<file path="config.mk">
export PLATFORM = ihp-sg13g2
export DESIGN_NAME = rpc_wmask_gen
export DESIGN_NICKNAME = d
export VERILOG_FILES = /design/src/rtl/rpc_wmask_gen.sv
export SDC_FILE = /design/constraint.sdc
export NUM_CORES = 1
export LEC_CHECK = 0
export ABC_AREA = 1
export BUFFER_PORTS_ARGS = -buffer_cell sg13g2_buf_4
export CAP_MARGIN = 0
export CORE_AREA = 20 20 305 237
export DETAILED_ROUTE_END_ITERATION = 7
export DIE_AREA = 0 0 325 257
export PLACE_DENSITY_LB_ADDON = 0.1
export SYNTH_ARGS = -nofsm -noshare
export SYNTH_HDL_FRONTEND = slang
export SYNTH_SLANG_ARGS = --single-unit
</file>
<file path="constraint.sdc">
create_clock -name clk_i -period 1.4 [get_ports clk_i]
set_input_delay 0 -clock clk_i [delete_from_list [all_inputs] [get_ports clk_i]]
set_output_delay 0 -clock clk_i [all_outputs]
set_load 0.05 [all_outputs]
</file>
<file path="src/rtl/rpc_wmask_gen.sv">
// rtl/rpc_wmask_gen.sv - DRAM write-mask generator for RPC write commands
//
// Captures first/last beat strobes of each W burst into a small FIFO and,
// on every accepted write command (or split half), presents the 2-word
// DRAM mask for that command one cycle later.
//
// Ports:
//   clk_i, rst_ni                     clock, async active-low reset
//   w_valid_i, w_ready_i              W handshake (observed only)
//   w_last_i, w_strb_i                last-beat flag and beat strobes
//   w_full_o                          burst FIFO full
//   cmd_valid_i, cmd_ready_i          command handshake (observed only)
//   cmd_write_i, cmd_split_i          write flag, split code (0/1/2/3)
//   cmd_len_i                         beats-1 of the command
//   mask_o, mask_valid_o              registered DRAM mask and its valid
//   usage_o                           stored burst entries
//   err_mid_partial_o                 one-cycle pulse: partial middle beat
//   err_overflow_o, err_underflow_o,
//   err_seq_o                         sticky error flags

module rpc_wmask_gen #(
  parameter int unsigned StrbWidth = 32,
  parameter int unsigned BufDepth  = 4,
  parameter int unsigned LenWidth  = 6
) (
  input  logic                           clk_i,
  input  logic                           rst_ni,
  input  logic                           w_valid_i,
  input  logic                           w_ready_i,
  input  logic                           w_last_i,
  input  logic [StrbWidth-1:0]           w_strb_i,
  output logic                           w_full_o,
  input  logic                           cmd_valid_i,
  input  logic                           cmd_ready_i,
  input  logic                           cmd_write_i,
  input  logic [1:0]                     cmd_split_i,
  input  logic [LenWidth-1:0]            cmd_len_i,
  output logic [2*StrbWidth-1:0]         mask_o,
  output logic                           mask_valid_o,
  output logic [$clog2(BufDepth+1)-1:0]  usage_o,
  output logic                           err_mid_partial_o,
  output logic                           err_overflow_o,
  output logic                           err_underflow_o,
  output logic                           err_seq_o
);

  localparam int unsigned UsageW = $clog2(BufDepth + 1);
  localparam int unsigned PtrW   = (BufDepth > 1) ? $clog2(BufDepth) : 1;
  localparam logic [PtrW-1:0]      PtrLast   = PtrW'(BufDepth - 1);
  localparam logic [UsageW-1:0]    UsageFull = UsageW'(BufDepth);
  localparam logic [StrbWidth-1:0] Ones      = '1;

  logic [2*StrbWidth-1:0] mem_q [BufDepth];
  logic [PtrW-1:0]        wr_ptr_q, rd_ptr_q;
  logic [UsageW-1:0]      usage_q, usage_d;
  logic                   first_q;
  logic [StrbWidth-1:0]   first_mask_q;
  logic [StrbWidth-1:0]   held_l_q, held_l_d;
  logic [LenWidth-1:0]    len_q, len_d;
  logic                   pending_q, pending_d;
  logic [2*StrbWidth-1:0] mask_q, mask_d;
  logic                   mask_valid_q, mask_valid_d;
  logic                   mid_q, ovf_q, udf_q, seq_q;

  logic w_hs, push_req, wcmd_hs, pop_req, empty, full, push, pop;
  logic seq_evt, mid_evt;
  logic [2*StrbWidth-1:0] push_entry, rd_entry;
  logic [StrbWidth-1:0]   pop_f, pop_l;

  assign w_hs     = w_valid_i & w_ready_i;
  assign push_req = w_hs & w_last_i;
  assign wcmd_hs  = cmd_valid_i & cmd_ready_i & cmd_write_i;
  assign pop_req  = wcmd_hs & ~cmd_split_i[1];
  assign empty    = (usage_q == '0);
  assign full     = (usage_q == UsageFull);
  // No fall-through: a pop only sees entries stored before this cycle.
  assign pop      = pop_req & ~empty;
  // When full, a simultaneous pop frees a slot, so the push is a legal swap.
  assign push     = push_req & (~full | pop);
  assign mid_evt  = w_hs & ~first_q & ~w_last_i & (w_strb_i != Ones);

  // Single-beat bursts use the current strobe for both fields.
  assign push_entry = {(first_q ? w_strb_i : first_mask_q), w_strb_i};
  assign rd_entry   = mem_q[rd_ptr_q];
  assign pop_f      = rd_entry[2*StrbWidth-1:StrbWidth];
  assign pop_l      = rd_entry[StrbWidth-1:0];

  always_comb begin
    usage_d = usage_q;
    if (push && !pop)      usage_d = usage_q + UsageW'(1);
    else if (pop && !push) usage_d = usage_q - UsageW'(1);
  end

  always_comb begin
    mask_d       = mask_q;
    mask_valid_d = mask_valid_q;
    held_l_d     = held_l_q;
    len_d        = len_q;
    pending_d    = pending_q;
    seq_evt      = 1'b0;
    if (wcmd_hs) begin
      case (cmd_split_i)
        2'd0, 2'd1: begin
          seq_evt   = pending_q;
          pending_d = cmd_split_i[0];
          if (empty) begin
            mask_d       = '0;
            mask_valid_d = 1'b0;
          end else begin
            held_l_d     = pop_l;
            len_d        = cmd_len_i;
            mask_valid_d = 1'b1;
            if (cmd_split_i[0])
              mask_d = {pop_f, ((cmd_len_i == '0) ? pop_f : Ones)};
            else
              mask_d = {pop_f, pop_l};
          end
        end
        2'd2: begin
          if (pending_q) begin
            pending_d    = 1'b0;
            mask_d       = {((len_q == '0) ? held_l_q : Ones), held_l_q};
            mask_valid_d = 1'b1;
          end else begin
            seq_evt      = 1'b1;
            mask_d       = '0;
            mask_valid_d = 1'b0;
          end
        end
        default: begin
          seq_evt      = 1'b1;
          mask_d       = '0;
          mask_valid_d = 1'b0;
        end
      endcase
    end
  end

  // Entry storage needs no reset: usage and pointers define what is valid.
  always_ff @(posedge clk_i) begin
    if (push) mem_q[wr_ptr_q] <= push_entry;
  end

  always_ff @(posedge clk_i or negedge rst_ni) begin
    if (!rst_ni) begin
      wr_ptr_q     <= '0;
      rd_ptr_q     <= '0;
      usage_q      <= '0;
      first_q      <= 1'b1;
      first_mask_q <= '0;
      held_l_q     <= '0;
      len_q        <= '0;
      pending_q    <= 1'b0;
      mask_q       <= '0;
      mask_valid_q <= 1'b0;
      mid_q        <= 1'b0;
      ovf_q        <= 1'b0;
      udf_q        <= 1'b0;
      seq_q        <= 1'b0;
    end else begin
      if (w_hs) first_q <= w_last_i;
      if (w_hs && first_q) first_mask_q <= w_strb_i;
      if (push) wr_ptr_q <= (wr_ptr_q == PtrLast) ? '0 : wr_ptr_q + PtrW'(1);
      if (pop)  rd_ptr_q <= (rd_ptr_q == PtrLast) ? '0 : rd_ptr_q + PtrW'(1);
      usage_q      <= usage_d;
      held_l_q     <= held_l_d;
      len_q        <= len_d;
      pending_q    <= pending_d;
      mask_q       <= mask_d;
      mask_valid_q <= mask_valid_d;
      mid_q        <= mid_evt;
      ovf_q        <= ovf_q | (push_req & ~push);
      udf_q        <= udf_q | (pop_req & empty);
      seq_q        <= seq_q | seq_evt;
    end
  end

  assign w_full_o          = full;
  assign usage_o           = usage_q;
  assign mask_o            = mask_q;
  assign mask_valid_o      = mask_valid_q;
  assign err_mid_partial_o = mid_q;
  assign err_overflow_o    = ovf_q;
  assign err_underflow_o   = udf_q;
  assign err_seq_o         = seq_q;

endmodule

</file>
<file path="ihp-sg13g2_excerpts/config.mk">
# Excerpt of ihp-sg13g2/config.mk
# A value set with ?= is a default, which the design's own settings replace.
export DONT_USE_CELLS += \
sg13g2_lgcp_1 \
sg13g2_sighold \
sg13g2_slgcp_1 \
sg13g2_dfrbp_2
export CORE_MARGIN ?= 17.5
export PLACE_DENSITY ?= 0.65
export MIN_ROUTING_LAYER    ?= Metal2
export MAX_ROUTING_LAYER    ?= Metal5
</file>
<file path="ihp-sg13g2_excerpts/tech.lef">
# Excerpt of ihp-sg13g2/lef/sg13g2_tech.lef
LAYER Metal2
  TYPE ROUTING ;
  DIRECTION VERTICAL ;
  PITCH 0.48 ;
  WIDTH 0.20 ;
END Metal2
LAYER Metal3
  TYPE ROUTING ;
  DIRECTION HORIZONTAL ;
  PITCH 0.42 ;
  WIDTH 0.20 ;
END Metal3
LAYER Metal4
  TYPE ROUTING ;
  DIRECTION VERTICAL ;
  PITCH 0.48 ;
  WIDTH 0.20 ;
END Metal4
LAYER Metal5
  TYPE ROUTING ;
  DIRECTION HORIZONTAL ;
  PITCH 0.42 ;
  WIDTH 0.20 ;
END Metal5
# Excerpt of ihp-sg13g2/lef/sg13g2_stdcell.lef
SITE CoreSite
  CLASS CORE ;
  SIZE 0.48 BY 3.78 ;
END CoreSite
</file>
<file path="ihp-sg13g2_excerpts/setRC.tcl">
# Excerpt of ihp-sg13g2/setRC.tcl
# Resistance in kohm and capacitance in pF, per um of wire. Final timing uses extracted values instead.
set_layer_rc -layer Metal2 -resistance 2.53519E-03 -capacitance 1.69121E-04
set_layer_rc -layer Metal3 -resistance 1.54329E-03 -capacitance 1.82832E-04
set_layer_rc -layer Metal4 -resistance 6.31424E-04 -capacitance 1.66454E-04
set_layer_rc -layer Metal5 -resistance 6.84051E-04 -capacitance 8.57431E-05
set_wire_rc -signal -resistance 2.07259E-03 -capacitance 1.73072E-04
set_wire_rc -clock -resistance 2.48603E-03 -capacitance 1.44812E-04
</file>
<file path="ihp-sg13g2_excerpts/cells.lib">
/* An excerpt, not the whole library; the values are those that the flow read. Cells: for some kinds
   of gate, the type with the most total area after synthesis of run 1. Some cells of the worst
   setup path after layout of run 1 are included. Delay tables are given for some arcs of that path,
   cut to the rows and columns near its slews and loads. Other cells, attributes and tables are
   omitted. */
/* ihp-sg13g2/lib/sg13g2_stdcell_typ_1p20V_25C.lib */
library (sg13g2_stdcell_typ_1p20V_25C) {
  delay_model : table_lookup;
  capacitive_load_unit (1,pf);
  leakage_power_unit : "1pW";
  time_unit : "1ns";
  voltage_unit : "1V";
  nom_temperature : 25;
  nom_voltage : 1.2;
  operating_conditions (sg13g2_stdcell_typ_1p20V_25C) {
    process : 1;
    temperature : 25;
    voltage : 1.2;
  }
  lu_table_template (TIMING_DELAY_7x7ds1) {
    variable_1 : input_net_transition;
    variable_2 : total_output_net_capacitance;
  }
  cell (sg13g2_a21oi_1) {
    area : 9.072;
    cell_leakage_power : 114.477;
    pin (Y) {
      direction : "output";
      function : "!((A1*A2)+B1)";
    }
    pin (A1) {
      direction : "input";
      capacitance : 0.00301392;
    }
    pin (A2) {
      direction : "input";
      capacitance : 0.00304949;
    }
    pin (B1) {
      direction : "input";
      capacitance : 0.00287829;
    }
  }
  cell (sg13g2_buf_8) {
    area : 23.5872;
    pin (X) {
      direction : "output";
      function : "A";
      timing () {
        related_pin : "A";
        timing_sense : positive_unate;
        timing_type : combinational;
        cell_fall (TIMING_DELAY_7x7ds1) {
          index_1 ("0.0186, 0.0966, 0.174, 0.3294");
          index_2 ("0.001, 0.1872");
          values ( \
            "0.0630408, 0.128584", \
            "0.100198, 0.166951", \
            "0.124937, 0.193854", \
            "0.160674, 0.234479" \
          );
        }
      }
    }
    pin (A) {
      direction : "input";
      capacitance : 0.00856578;
    }
  }
  cell (sg13g2_dfrbpq_1) {
    area : 48.9888;
    cell_leakage_power : 510.516;
    pin (Q) {
      direction : "output";
      function : "IQ";
    }
    pin (CLK) {
      direction : "input";
      capacitance : 0.00276968;
    }
    pin (D) {
      direction : "input";
      capacitance : 0.00141962;
    }
    pin (RESET_B) {
      direction : "input";
      capacitance : 0.00508666;
    }
    ff (IQ,IQN) {
      clear : "RESET_B'";
      clocked_on : "CLK";
      next_state : "D";
    }
  }
  cell (sg13g2_dfrbpq_2) {
    area : 50.8032;
    pin (Q) {
      direction : "output";
      function : "IQ";
      timing () {
        related_pin : "CLK";
        timing_sense : non_unate;
        timing_type : rising_edge;
        cell_fall (TIMING_DELAY_7x7ds1) {
          index_1 ("0.0186, 0.0966");
          index_2 ("0.001, 0.0468");
          values ( \
            "0.166796, 0.229169", \
            "0.204373, 0.266674" \
          );
        }
      }
    }
    pin (CLK) {
      direction : "input";
      capacitance : 0.00277906;
    }
    pin (D) {
      direction : "input";
      capacitance : 0.00142328;
    }
    pin (RESET_B) {
      direction : "input";
      capacitance : 0.00513072;
    }
    ff (IQ,IQN) {
      clear : "RESET_B'";
      clocked_on : "CLK";
      next_state : "D";
    }
  }
  cell (sg13g2_inv_4) {
    area : 10.8864;
    pin (Y) {
      direction : "output";
      function : "!(A)";
      timing () {
        related_pin : "A";
        timing_sense : negative_unate;
        timing_type : combinational;
        cell_rise (TIMING_DELAY_7x7ds1) {
          index_1 ("0.0186, 0.0966");
          index_2 ("0.001, 0.0936");
          values ( \
            "0.01671, 0.0844096", \
            "0.031066, 0.126824" \
          );
        }
      }
    }
    pin (A) {
      direction : "input";
      capacitance : 0.0112211;
    }
  }
  cell (sg13g2_nand2_1) {
    area : 7.2576;
    cell_leakage_power : 81.2456;
    pin (Y) {
      direction : "output";
      function : "!(A*B)";
    }
    pin (A) {
      direction : "input";
      capacitance : 0.00288593;
    }
    pin (B) {
      direction : "input";
      capacitance : 0.00297812;
    }
  }
  cell (sg13g2_nand3_1) {
    area : 9.072;
    pin (Y) {
      direction : "output";
      function : "!(A*B*C)";
      timing () {
        related_pin : "A";
        timing_sense : negative_unate;
        timing_type : combinational;
        cell_fall (TIMING_DELAY_7x7ds1) {
          index_1 ("0.0186, 0.0966, 0.174");
          index_2 ("0.001, 0.0234, 0.039");
          values ( \
            "0.0439296, 0.180243, 0.273306", \
            "0.0694206, 0.217081, 0.310674", \
            "0.0856332, 0.252329, 0.347774" \
          );
        }
      }
    }
    pin (A) {
      direction : "input";
      capacitance : 0.00287977;
    }
    pin (B) {
      direction : "input";
      capacitance : 0.00300949;
    }
    pin (C) {
      direction : "input";
      capacitance : 0.00297917;
    }
  }
  cell (sg13g2_nor2b_2) {
    area : 12.7008;
    pin (Y) {
      direction : "output";
      function : "!(A+!B_N)";
      timing () {
        related_pin : "A";
        timing_sense : negative_unate;
        timing_type : combinational;
        cell_rise (TIMING_DELAY_7x7ds1) {
          index_1 ("0.0186, 0.0966, 0.174");
          index_2 ("0.001, 0.0468");
          values ( \
            "0.0307219, 0.166918", \
            "0.0513053, 0.202243", \
            "0.0617032, 0.235822" \
          );
        }
      }
    }
    pin (A) {
      direction : "input";
      capacitance : 0.00567165;
    }
    pin (B_N) {
      direction : "input";
      capacitance : 0.00268047;
    }
  }
  cell (sg13g2_o21ai_1) {
    area : 9.072;
    cell_leakage_power : 126.64;
    pin (Y) {
      direction : "output";
      function : "!((A1+A2)*B1)";
    }
    pin (A1) {
      direction : "input";
      capacitance : 0.00337155;
    }
    pin (A2) {
      direction : "input";
      capacitance : 0.0033406;
    }
    pin (B1) {
      direction : "input";
      capacitance : 0.00320963;
    }
  }
}
</file>
Use of the excerpt's cells after synthesis of run 1
- instances and area (cell type ; number ; area (um^2)):
    dfrbpq_1 ; 404 ; 19791.5
    nand2_1 ; 455 ; 3302.2
    o21ai_1 ; 325 ; 2948.4
    a21oi_1 ; 241 ; 2186.4
    buf_8 ; 43 ; 1014.2
    nand3_1 ; 63 ; 571.5
    nor2b_2 ; 2 ; 25.4
    other types (24) ; 684 ; 6388.3
    all cells ; 2217 ; 36227.9

Worst setup path after layout of run 1, arc by arc
With extracted wires. A load is pins plus wire; the timer also models wire resistance, so a delay can differ from the table's value at that load.
- path type: register to register
- clock arrival at the launching flip-flop: 0.2776 ns
- arc by arc (cell type ; timing arc ; transitions ; wire delay to the input (ns) ; slew at the input (ns) ; fanout ; load capacitance (pF) ; arc delay (ns) ; arrival at the output (ns)):
    dfrbpq_2 ; CLK to Q ; rise to fall ; 0.0000 ; 0.0241 ; 4 ; 0.0264 ; 0.2038 ; 0.4814
    inv_4 ; A to Y ; fall to rise ; 0.0004 ; 0.0530 ; 3 ; 0.0162 ; 0.0362 ; 0.5180
    nor3_2 ; B to Y ; rise to fall ; 0.0001 ; 0.0291 ; 2 ; 0.0077 ; 0.0377 ; 0.5558
    nor2b_2 ; B_N to Y ; fall to fall ; 0.0000 ; 0.0301 ; 2 ; 0.0313 ; 0.1146 ; 0.6704
    nor2b_2 ; A to Y ; fall to rise ; 0.0014 ; 0.0867 ; 3 ; 0.0196 ; 0.1090 ; 0.7807
    buf_8 ; A to X ; rise to rise ; 0.0002 ; 0.1034 ; 4 ; 0.0362 ; 0.1098 ; 0.8908
    nand3_1 ; A to Y ; rise to fall ; 0.0000 ; 0.0340 ; 2 ; 0.0228 ; 0.1833 ; 1.0741
    buf_8 ; A to X ; fall to fall ; 0.0003 ; 0.2049 ; 7 ; 0.0869 ; 0.1631 ; 1.2375
    buf_16 ; A to X ; fall to fall ; 0.0020 ; 0.0527 ; 5 ; 0.0619 ; 0.0898 ; 1.3293
    buf_16 ; A to X ; fall to fall ; 0.0018 ; 0.0279 ; 4 ; 0.0223 ; 0.0713 ; 1.4023
    buf_8 ; A to X ; fall to fall ; 0.0001 ; 0.0204 ; 1 ; 0.0088 ; 0.0666 ; 1.4691
    a21oi_2 ; A2 to Y ; fall to rise ; 0.0001 ; 0.0190 ; 1 ; 0.0024 ; 0.0554 ; 1.5246
- arrival: 1.5246 ns
- data required time: 1.5593 ns
- setup slack: 0.0347 ns

==> results of run 1 <==
==> synthesized netlist by cell type <==
| master | number | area (sq um) |
|---|---|---|
| nand2_1 | 455 | 3300 |
| xor2_1 | 1 | 14.5 |
| buf_16 | 14 | 635 |
| a21o_1 | 1 | 12.7 |
| nor4_1 | 3 | 32.7 |
| a22oi_1 | 53 | 575 |
| buf_1 | 34 | 247 |
| nor3_1 | 2 | 18.1 |
| xnor2_1 | 4 | 58.1 |
| buf_8 | 43 | 1010 |
| nand4_1 | 10 | 109 |
| nand2_2 | 60 | 653 |
| dfrbpq_1 | 404 | 19800 |
| tiehi | 1 | 7.26 |
| nor2_1 | 132 | 958 |
| o21ai_1 | 325 | 2950 |
| buf_4 | 40 | 581 |
| nand2b_1 | 32 | 290 |
| a21oi_1 | 241 | 2190 |
| mux2_1 | 17 | 308 |
| and2_1 | 2 | 18.1 |
| inv_2 | 5 | 36.3 |
| inv_1 | 199 | 1080 |
| a21oi_2 | 7 | 102 |
| nand3_1 | 63 | 572 |
| buf_2 | 58 | 526 |
| nor3_2 | 3 | 49.0 |
| nor2b_2 | 2 | 25.4 |
| nand3b_1 | 1 | 12.7 |
| inv_8 | 1 | 18.1 |
| nor2_2 | 4 | 43.5 |
==> registers in the layout, indices dropped and copies added (netlist names), 2 cells and up <==
register / count
mem_q: 256
mask_o: 64
first_mask_q: 32
held_l_q: 32
len_q: 6
usage_o: 3
rd_ptr_q: 2
wr_ptr_q: 2
==> area by class of cell <==
class,instances,area share
Clock buffer,65,0.0649
Clock inverter,1,0.000240
Inverter,205,0.0253
Multi-Input combinational cell,1418,0.278
Sequential cell,404,0.436
Tie cell,256,0.0409
Timing Repair Buffer,526,0.155
==> path summary, 6_finish.rpt <==
kind                                        start                  endpoint  slack, ns  cells after the start
setup / recovery           usage_o[2]$_DFFE_PN0P_    mem_q[2][57]$_DFFE_PP_       0.03                     11
hold / removal                     cmd_split_i[0]    mask_o[31]$_DFFE_PN0P_       0.04                      4
setup reg to reg           usage_o[2]$_DFFE_PN0P_    mem_q[2][57]$_DFFE_PP_       0.03                     11
hold reg to reg            mem_q[2][21]$_DFFE_PP_    mem_q[2][21]$_DFFE_PP_       0.29                      2
max in group asynchronous                  rst_ni  held_l_q[24]$_DFFE_PN0P_       0.91                      3
min in group asynchronous                  rst_ni  mask_valid_o$_DFFE_PN0P_       0.10                      2
==> layer usage <==
metal,vias up,GRT usage,part of all wire
Metal5,-,0,0.00080
Metal4,4,0.000104,0.014
Metal3,226,0.215,0.52
Metal2,7190,0.231,0.46
Metal1,8601,-,-
==> worst register-to-register path, stage delays in order (launching register included) <==
cell      delay (ns)
dfrbpq_2        0.20
inv_4           0.04
nor3_2          0.04
nor2b_2         0.11
nor2b_2         0.11
buf_8           0.11
nand3_1         0.18
buf_8           0.16
buf_16          0.09
buf_16          0.07
buf_8           0.07
a21oi_2         0.06
==> power by group <==
| part | switching [mW] | internal, mW | total [mW] |
|---|---|---|---|
| clock | 3.44 | 6.75 | 10.2 |
| combinational | 7.96 | 5.23 | 13.2 |
| sequential | 1.66 | 22.4 | 24.1 |
| total | 13.1 | 34.4 | 47.5 |
==> repair_timing <==
| item | CTS | global route |
|---|---|---|
| pin swaps | 1 | 10 |
| endpoints found under the setup margin | 39 | 296 |
| endpoints found under the hold margin | 127 | 0 |
| hold buffers | 45 | 0 |
| resized for setup | 5 | 167 |
| setup buffers | 3 | 17 |
==> through the flow <==
step / instances / cell area, sq um
3_3_place_gp: 2744 / 40300
2_1_floorplan: 2472 / 38500
4_1_cts: 2862 / 44100
5_1_grt: 2875 / 45400
3_5_place_dp: 2748 / 40400
6_report: 2875 / 45400
==> cells by family after synthesis <==
family          count (synthesis)
simple gates                  769
compound gates                627
flops                         404
buf+inv                       394
mux                            17
xor+xnor                        5
other cells                     1
==> qor.yml, run 1 <==
status:
  status: "finished, final reports clean"
sta:
  rsz0062_at_grt: "true"
  fmax_mhz: 732
  drv_fanout: 0
  setup_viol: 0
  worst_slew_pin_slew_ns: 0.433
  fin_crit_sh: 0.975
  fin_worst_skew_ns: 0.00490
  finalSetupTns_ns: 0
  fin_ws_ns: 0.0347
  hold_viol: 0
  hold_ws_ns: 0.0424
  maxSlewHeadroom: 0.827
  period_minus_slack_ns: 1.37
  finalMaxSlewViolations: 0
setup_path:
  crit_family: "buffers and inverters"
  slowest_stage: "dfrbpq_2"
  crit_arrival_ns: 1.52
  crit_path_max_fanout: 7
  cp-start-kind: "flip-flop"
  worst_setup_path_end_kind: "flip-flop"
  path_class: "reg -> reg"
  critPathMaxStageDelay_ns: 0.20
  timing.critical_path.buf_inv: 6
  critical_path_required_ns: 1.56
  crit_chain: "inv_4, nor3_2, nor2b_2, nor2b_2, buf_8, nand3_1, buf_8, buf_16, buf_16, buf_8, a21oi_2"
  cpMostUsedCell: "buf_8"
clock_network:
  clock_latency_ns: 0.28
  cts_tree: "done"
  clk_path_buf_depth: 3
  root_buffer: "buf_16"
  cts_buffers: 60
  cts.clk_slew.worst_paths_ns: 0.02
  ctsHtreeMaxLevel: 3
  clkSinkCount: 404
floorplan:
  dieArea_sq_mm: 0.0835
  rows: 56
  core_area_sq_mm: 0.0603
  die_w_um: 325
  ios: 121
  taps: 0
  start_util: 0.601
  die_h_um: 257
drt:
  ant_nets: 0
  firstDrtPassIters: 5
  vias_per_cell: 5.57
  wl_um: 72800
  wl_metal2_um: 33600
  vias: 16021
  wire_per_inst_um: 25.3
  drtIter0Drc: 700
  wl_metal4_um: 1020
  routed-wl-metal3_um: 38100
  drc: 0
yosys:
  synth-simple-area-share: 0.168
  seq_area_frac_synth: 0.546
  synth-compound-area-share: 0.161
  synthCells: 2217
  synth_comb_area_leader: "simple AND/OR/NAND/NOR gates"
  avgSynthCellArea_sq_um: 16.3
  synthMuxAreaShare: 0.00851
  synth-xor-area-share: 0.00200
  synth-seq-cells: 404
  yosysUniqueCellTypes: 31
  synthesis.area_sq_mm: 0.0362
  ys.warnings.count: 1
finish:
  final_cell_mix: "431 x nand2_1, 401 x dfrbpq_1, 325 x o21ai_1"
  multi_input_area_sq_mm: 0.0126
  utilization: 0.753
  area_growth_syn_to_layout_pct: 25.3
  layout_commonest_cell: "nand2_1"
  drive_gt1_frac: 0.178
  fill_cells: 2553
  area.sequential_sq_mm: 0.0198
  n_antenna_cell: 0
  finish.net_count: 2919
place:
  place_ws_ns: -0.119
  dp_hpwl_um: 56100
  place_congestion: 0.543
  port_buffers: 120
global_route:
  grt_pass1_wl_um: 111000
  grt-ovfl-total: 0
  grt_usage: 0.111
  grt_start_max_net_pins: 9
  grt_pass1_vias: 16631
  antenna_found_initial: 0
pwr:
  power.total_mw: 47.5
  p_leak_nw: 1300
  vdd_drop_max_uv: 26500
  p_per_area_mw_per_mm2: 1050
job:
  drv_cap: 0
worst_hold_path:
  hp-class: "in -> reg"
(Power assumes the default switching activity.)
==> run 2, diff against run 1 <==
--- a/config.mk
+++ b/config.mk
@@ -12,6 +12,7 @@
 export DETAILED_ROUTE_END_ITERATION = 7
 export DIE_AREA = 0 0 325 257
 export PLACE_DENSITY_LB_ADDON = 0.1
+export RECOVER_POWER = 50
 export SYNTH_ARGS = -nofsm -noshare
 export SYNTH_HDL_FRONTEND = slang
 export SYNTH_SLANG_ARGS = --single-unit
==> run 2 against run 1 <==
Effect of this change:
- critical path depth is the same
- global-route usage did not move
- core utilization shrank 0.87 points
- clock skew grew 0.00079 ns
- first-iteration DRC count is 1.1% higher
- clock power about the same
- non-clock buffer count unchanged
- largest power group unchanged
- highest routed layer unchanged
==> qor.yml, run 2 (synthesis gave the netlist of run 1 again) <==
drt:
  drc: 0
  firstDrtPassIters: 5
  vias: 16022
  wl_metal4_um: 879
  drtIter0Drc: 708
  wl_metal2_um: 33700
  wl_um: 72700
  routed-wl-metal3_um: 38100
  ant_nets: 0
  vias_per_cell: 5.57
  wire_per_inst_um: 25.3
sta:
  setup_viol: 0
  fin_crit_sh: 0.982
  hold_ws_ns: 0.0433
  drv_fanout: 0
  period_minus_slack_ns: 1.38
  maxSlewHeadroom: 0.827
  finalSetupTns_ns: 0
  finalMaxSlewViolations: 0
  fmax_mhz: 727
  fin_worst_skew_ns: 0.00570
  rsz0062_at_grt: "true"
  hold_viol: 0
  worst_slew_pin_slew_ns: 0.434
pwr:
  vdd_drop_max_uv: 35500
  p_leak_nw: 1310
  power.total_mw: 46.9
  p_per_area_mw_per_mm2: 1050
clock_network:
  cts.clk_slew.worst_paths_ns: 0.03
  cts_buffers: 60
  ctsHtreeMaxLevel: 3
  cts_tree: "done"
  clkSinkCount: 404
  clk_path_buf_depth: 3
  clock_latency_ns: 0.28
  root_buffer: "buf_16"
floorplan:
  taps: 0
  ios: 121
  die_w_um: 325
  rows: 56
  dieArea_sq_mm: 0.0835
  die_h_um: 257
  start_util: 0.601
  core_area_sq_mm: 0.0603
finish:
  largest_register_ffs: 256
  area_growth_syn_to_layout_pct: 23.8
  n_antenna_cell: 0
  finish.net_count: 2919
  final_cell_mix: "431 x nand2_1, 401 x dfrbpq_1, 325 x o21ai_1"
  max_flop_register: "mem_q"
  drive_gt1_frac: 0.152
  layout_commonest_cell: "nand2_1"
global_route:
  grt-ovfl-total: 0
  grt_pass1_vias: 16631
  grt_pass1_wl_um: 111000
  antenna_found_initial: 0
  grt_usage: 0.111
  grt_start_max_net_pins: 9
place:
  dp_hpwl_um: 56100
  place_congestion: 0.543
  port_buffers: 120
setup_path:
  rrSetupSlack_ns: 0.03
  worst_setup_path_end_kind: "flip-flop"
  critical_path_required_ns: 1.56
  cp-start-kind: "input port"
  crit_arrival_ns: 1.53
  path_class: "in -> reg"
  reg2regPathDepth: 11
  crit_path_max_fanout: 7
worst_hold_path:
  hold_path_depth: 4
  hp-class: "in -> reg"
status:
  status: "finished, final reports clean"
job:
  drv_cap: 0
==> run 2: path summary, 6_finish.rpt <==
kind / endpoint / startpoint
worst max-delay path: mem_q[2][57]$_DFFE_PP_ / cmd_split_i[1]
worst min-delay path: mask_o[31]$_DFFE_PN0P_ / cmd_split_i[0]
worst max register to register: mem_q[2][57]$_DFFE_PP_ / usage_o[2]$_DFFE_PN0P_
worst min register to register: err_seq_o$_DFF_PN0_ / err_seq_o$_DFF_PN0_
max in group asynchronous: first_mask_q[26]$_DFFE_PN0P_ / rst_ni
min in group asynchronous: mask_valid_o$_DFFE_PN0P_ / rst_ni
==> run 2: power by group <==
| part | total (mW) | switching, mW | internal, mW |
|---|---|---|---|
| Combinational | 12.7 | 7.95 | 4.72 |
| Sequential | 24.1 | 1.61 | 22.4 |
| Clock | 10.2 | 3.44 | 6.75 |
==> run 2: timing repair <==
| item | 4_1_cts | 5_1_grt |
|---|---|---|
| setup buffers | 3 | 17 |
| pin swaps | 1 | 10 |
| hold endpoints to repair | 127 | 0 |
| hold buffers | 45 | 0 |
| endpoints found under the setup margin | 39 | 296 |
| resized for setup | 5 | 167 |
==> run 2: area by class of cell <==
type | count | area [sq um]
multi-input cells | 1418 | 12600
fillers | 2603 | 15400
tie cells | 256 | 1860
repair buffers | 526 | 6490
clock inverters | 1 | 10.9
clock buffers | 65 | 2950
inverters | 205 | 1150
flip-flops and latches | 404 | 19800
==> run 2: layer usage <==
| metal | track usage | vias to the layer above | share of wire |
|---|---|---|---|
| Metal5 | 0 | - | 0.00055 |
| Metal4 | 0.000104 | 2 | 0.012 |
| Metal3 | 0.215 | 223 | 0.52 |
| Metal2 | 0.231 | 7196 | 0.46 |
| Metal1 | - | 8601 | - |
==> run 2: critical path: stages <==
cell,delay (ns)
dlygate4sd3_1,0.40
nor3_2,0.16
nor2b_2,0.12
nor2b_2,0.11
buf_8,0.11
nand3_1,0.18
buf_8,0.16
buf_16,0.09
buf_16,0.07
buf_8,0.07
a21oi_2,0.06
==> run 2: through the flow <==
step                      setup WS, ns  instances   util  cell area [sq um]
after floorplan                -0.0644       2472      -              38500
after global placement          0.0161       2744  0.669              40300
after detailed placement        -0.119       2748  0.670              40400
after CTS                      0.00511       2862  0.732              44100
after global routing           -0.0586       2875  0.745              44900
final                           0.0248       2875  0.745              44900
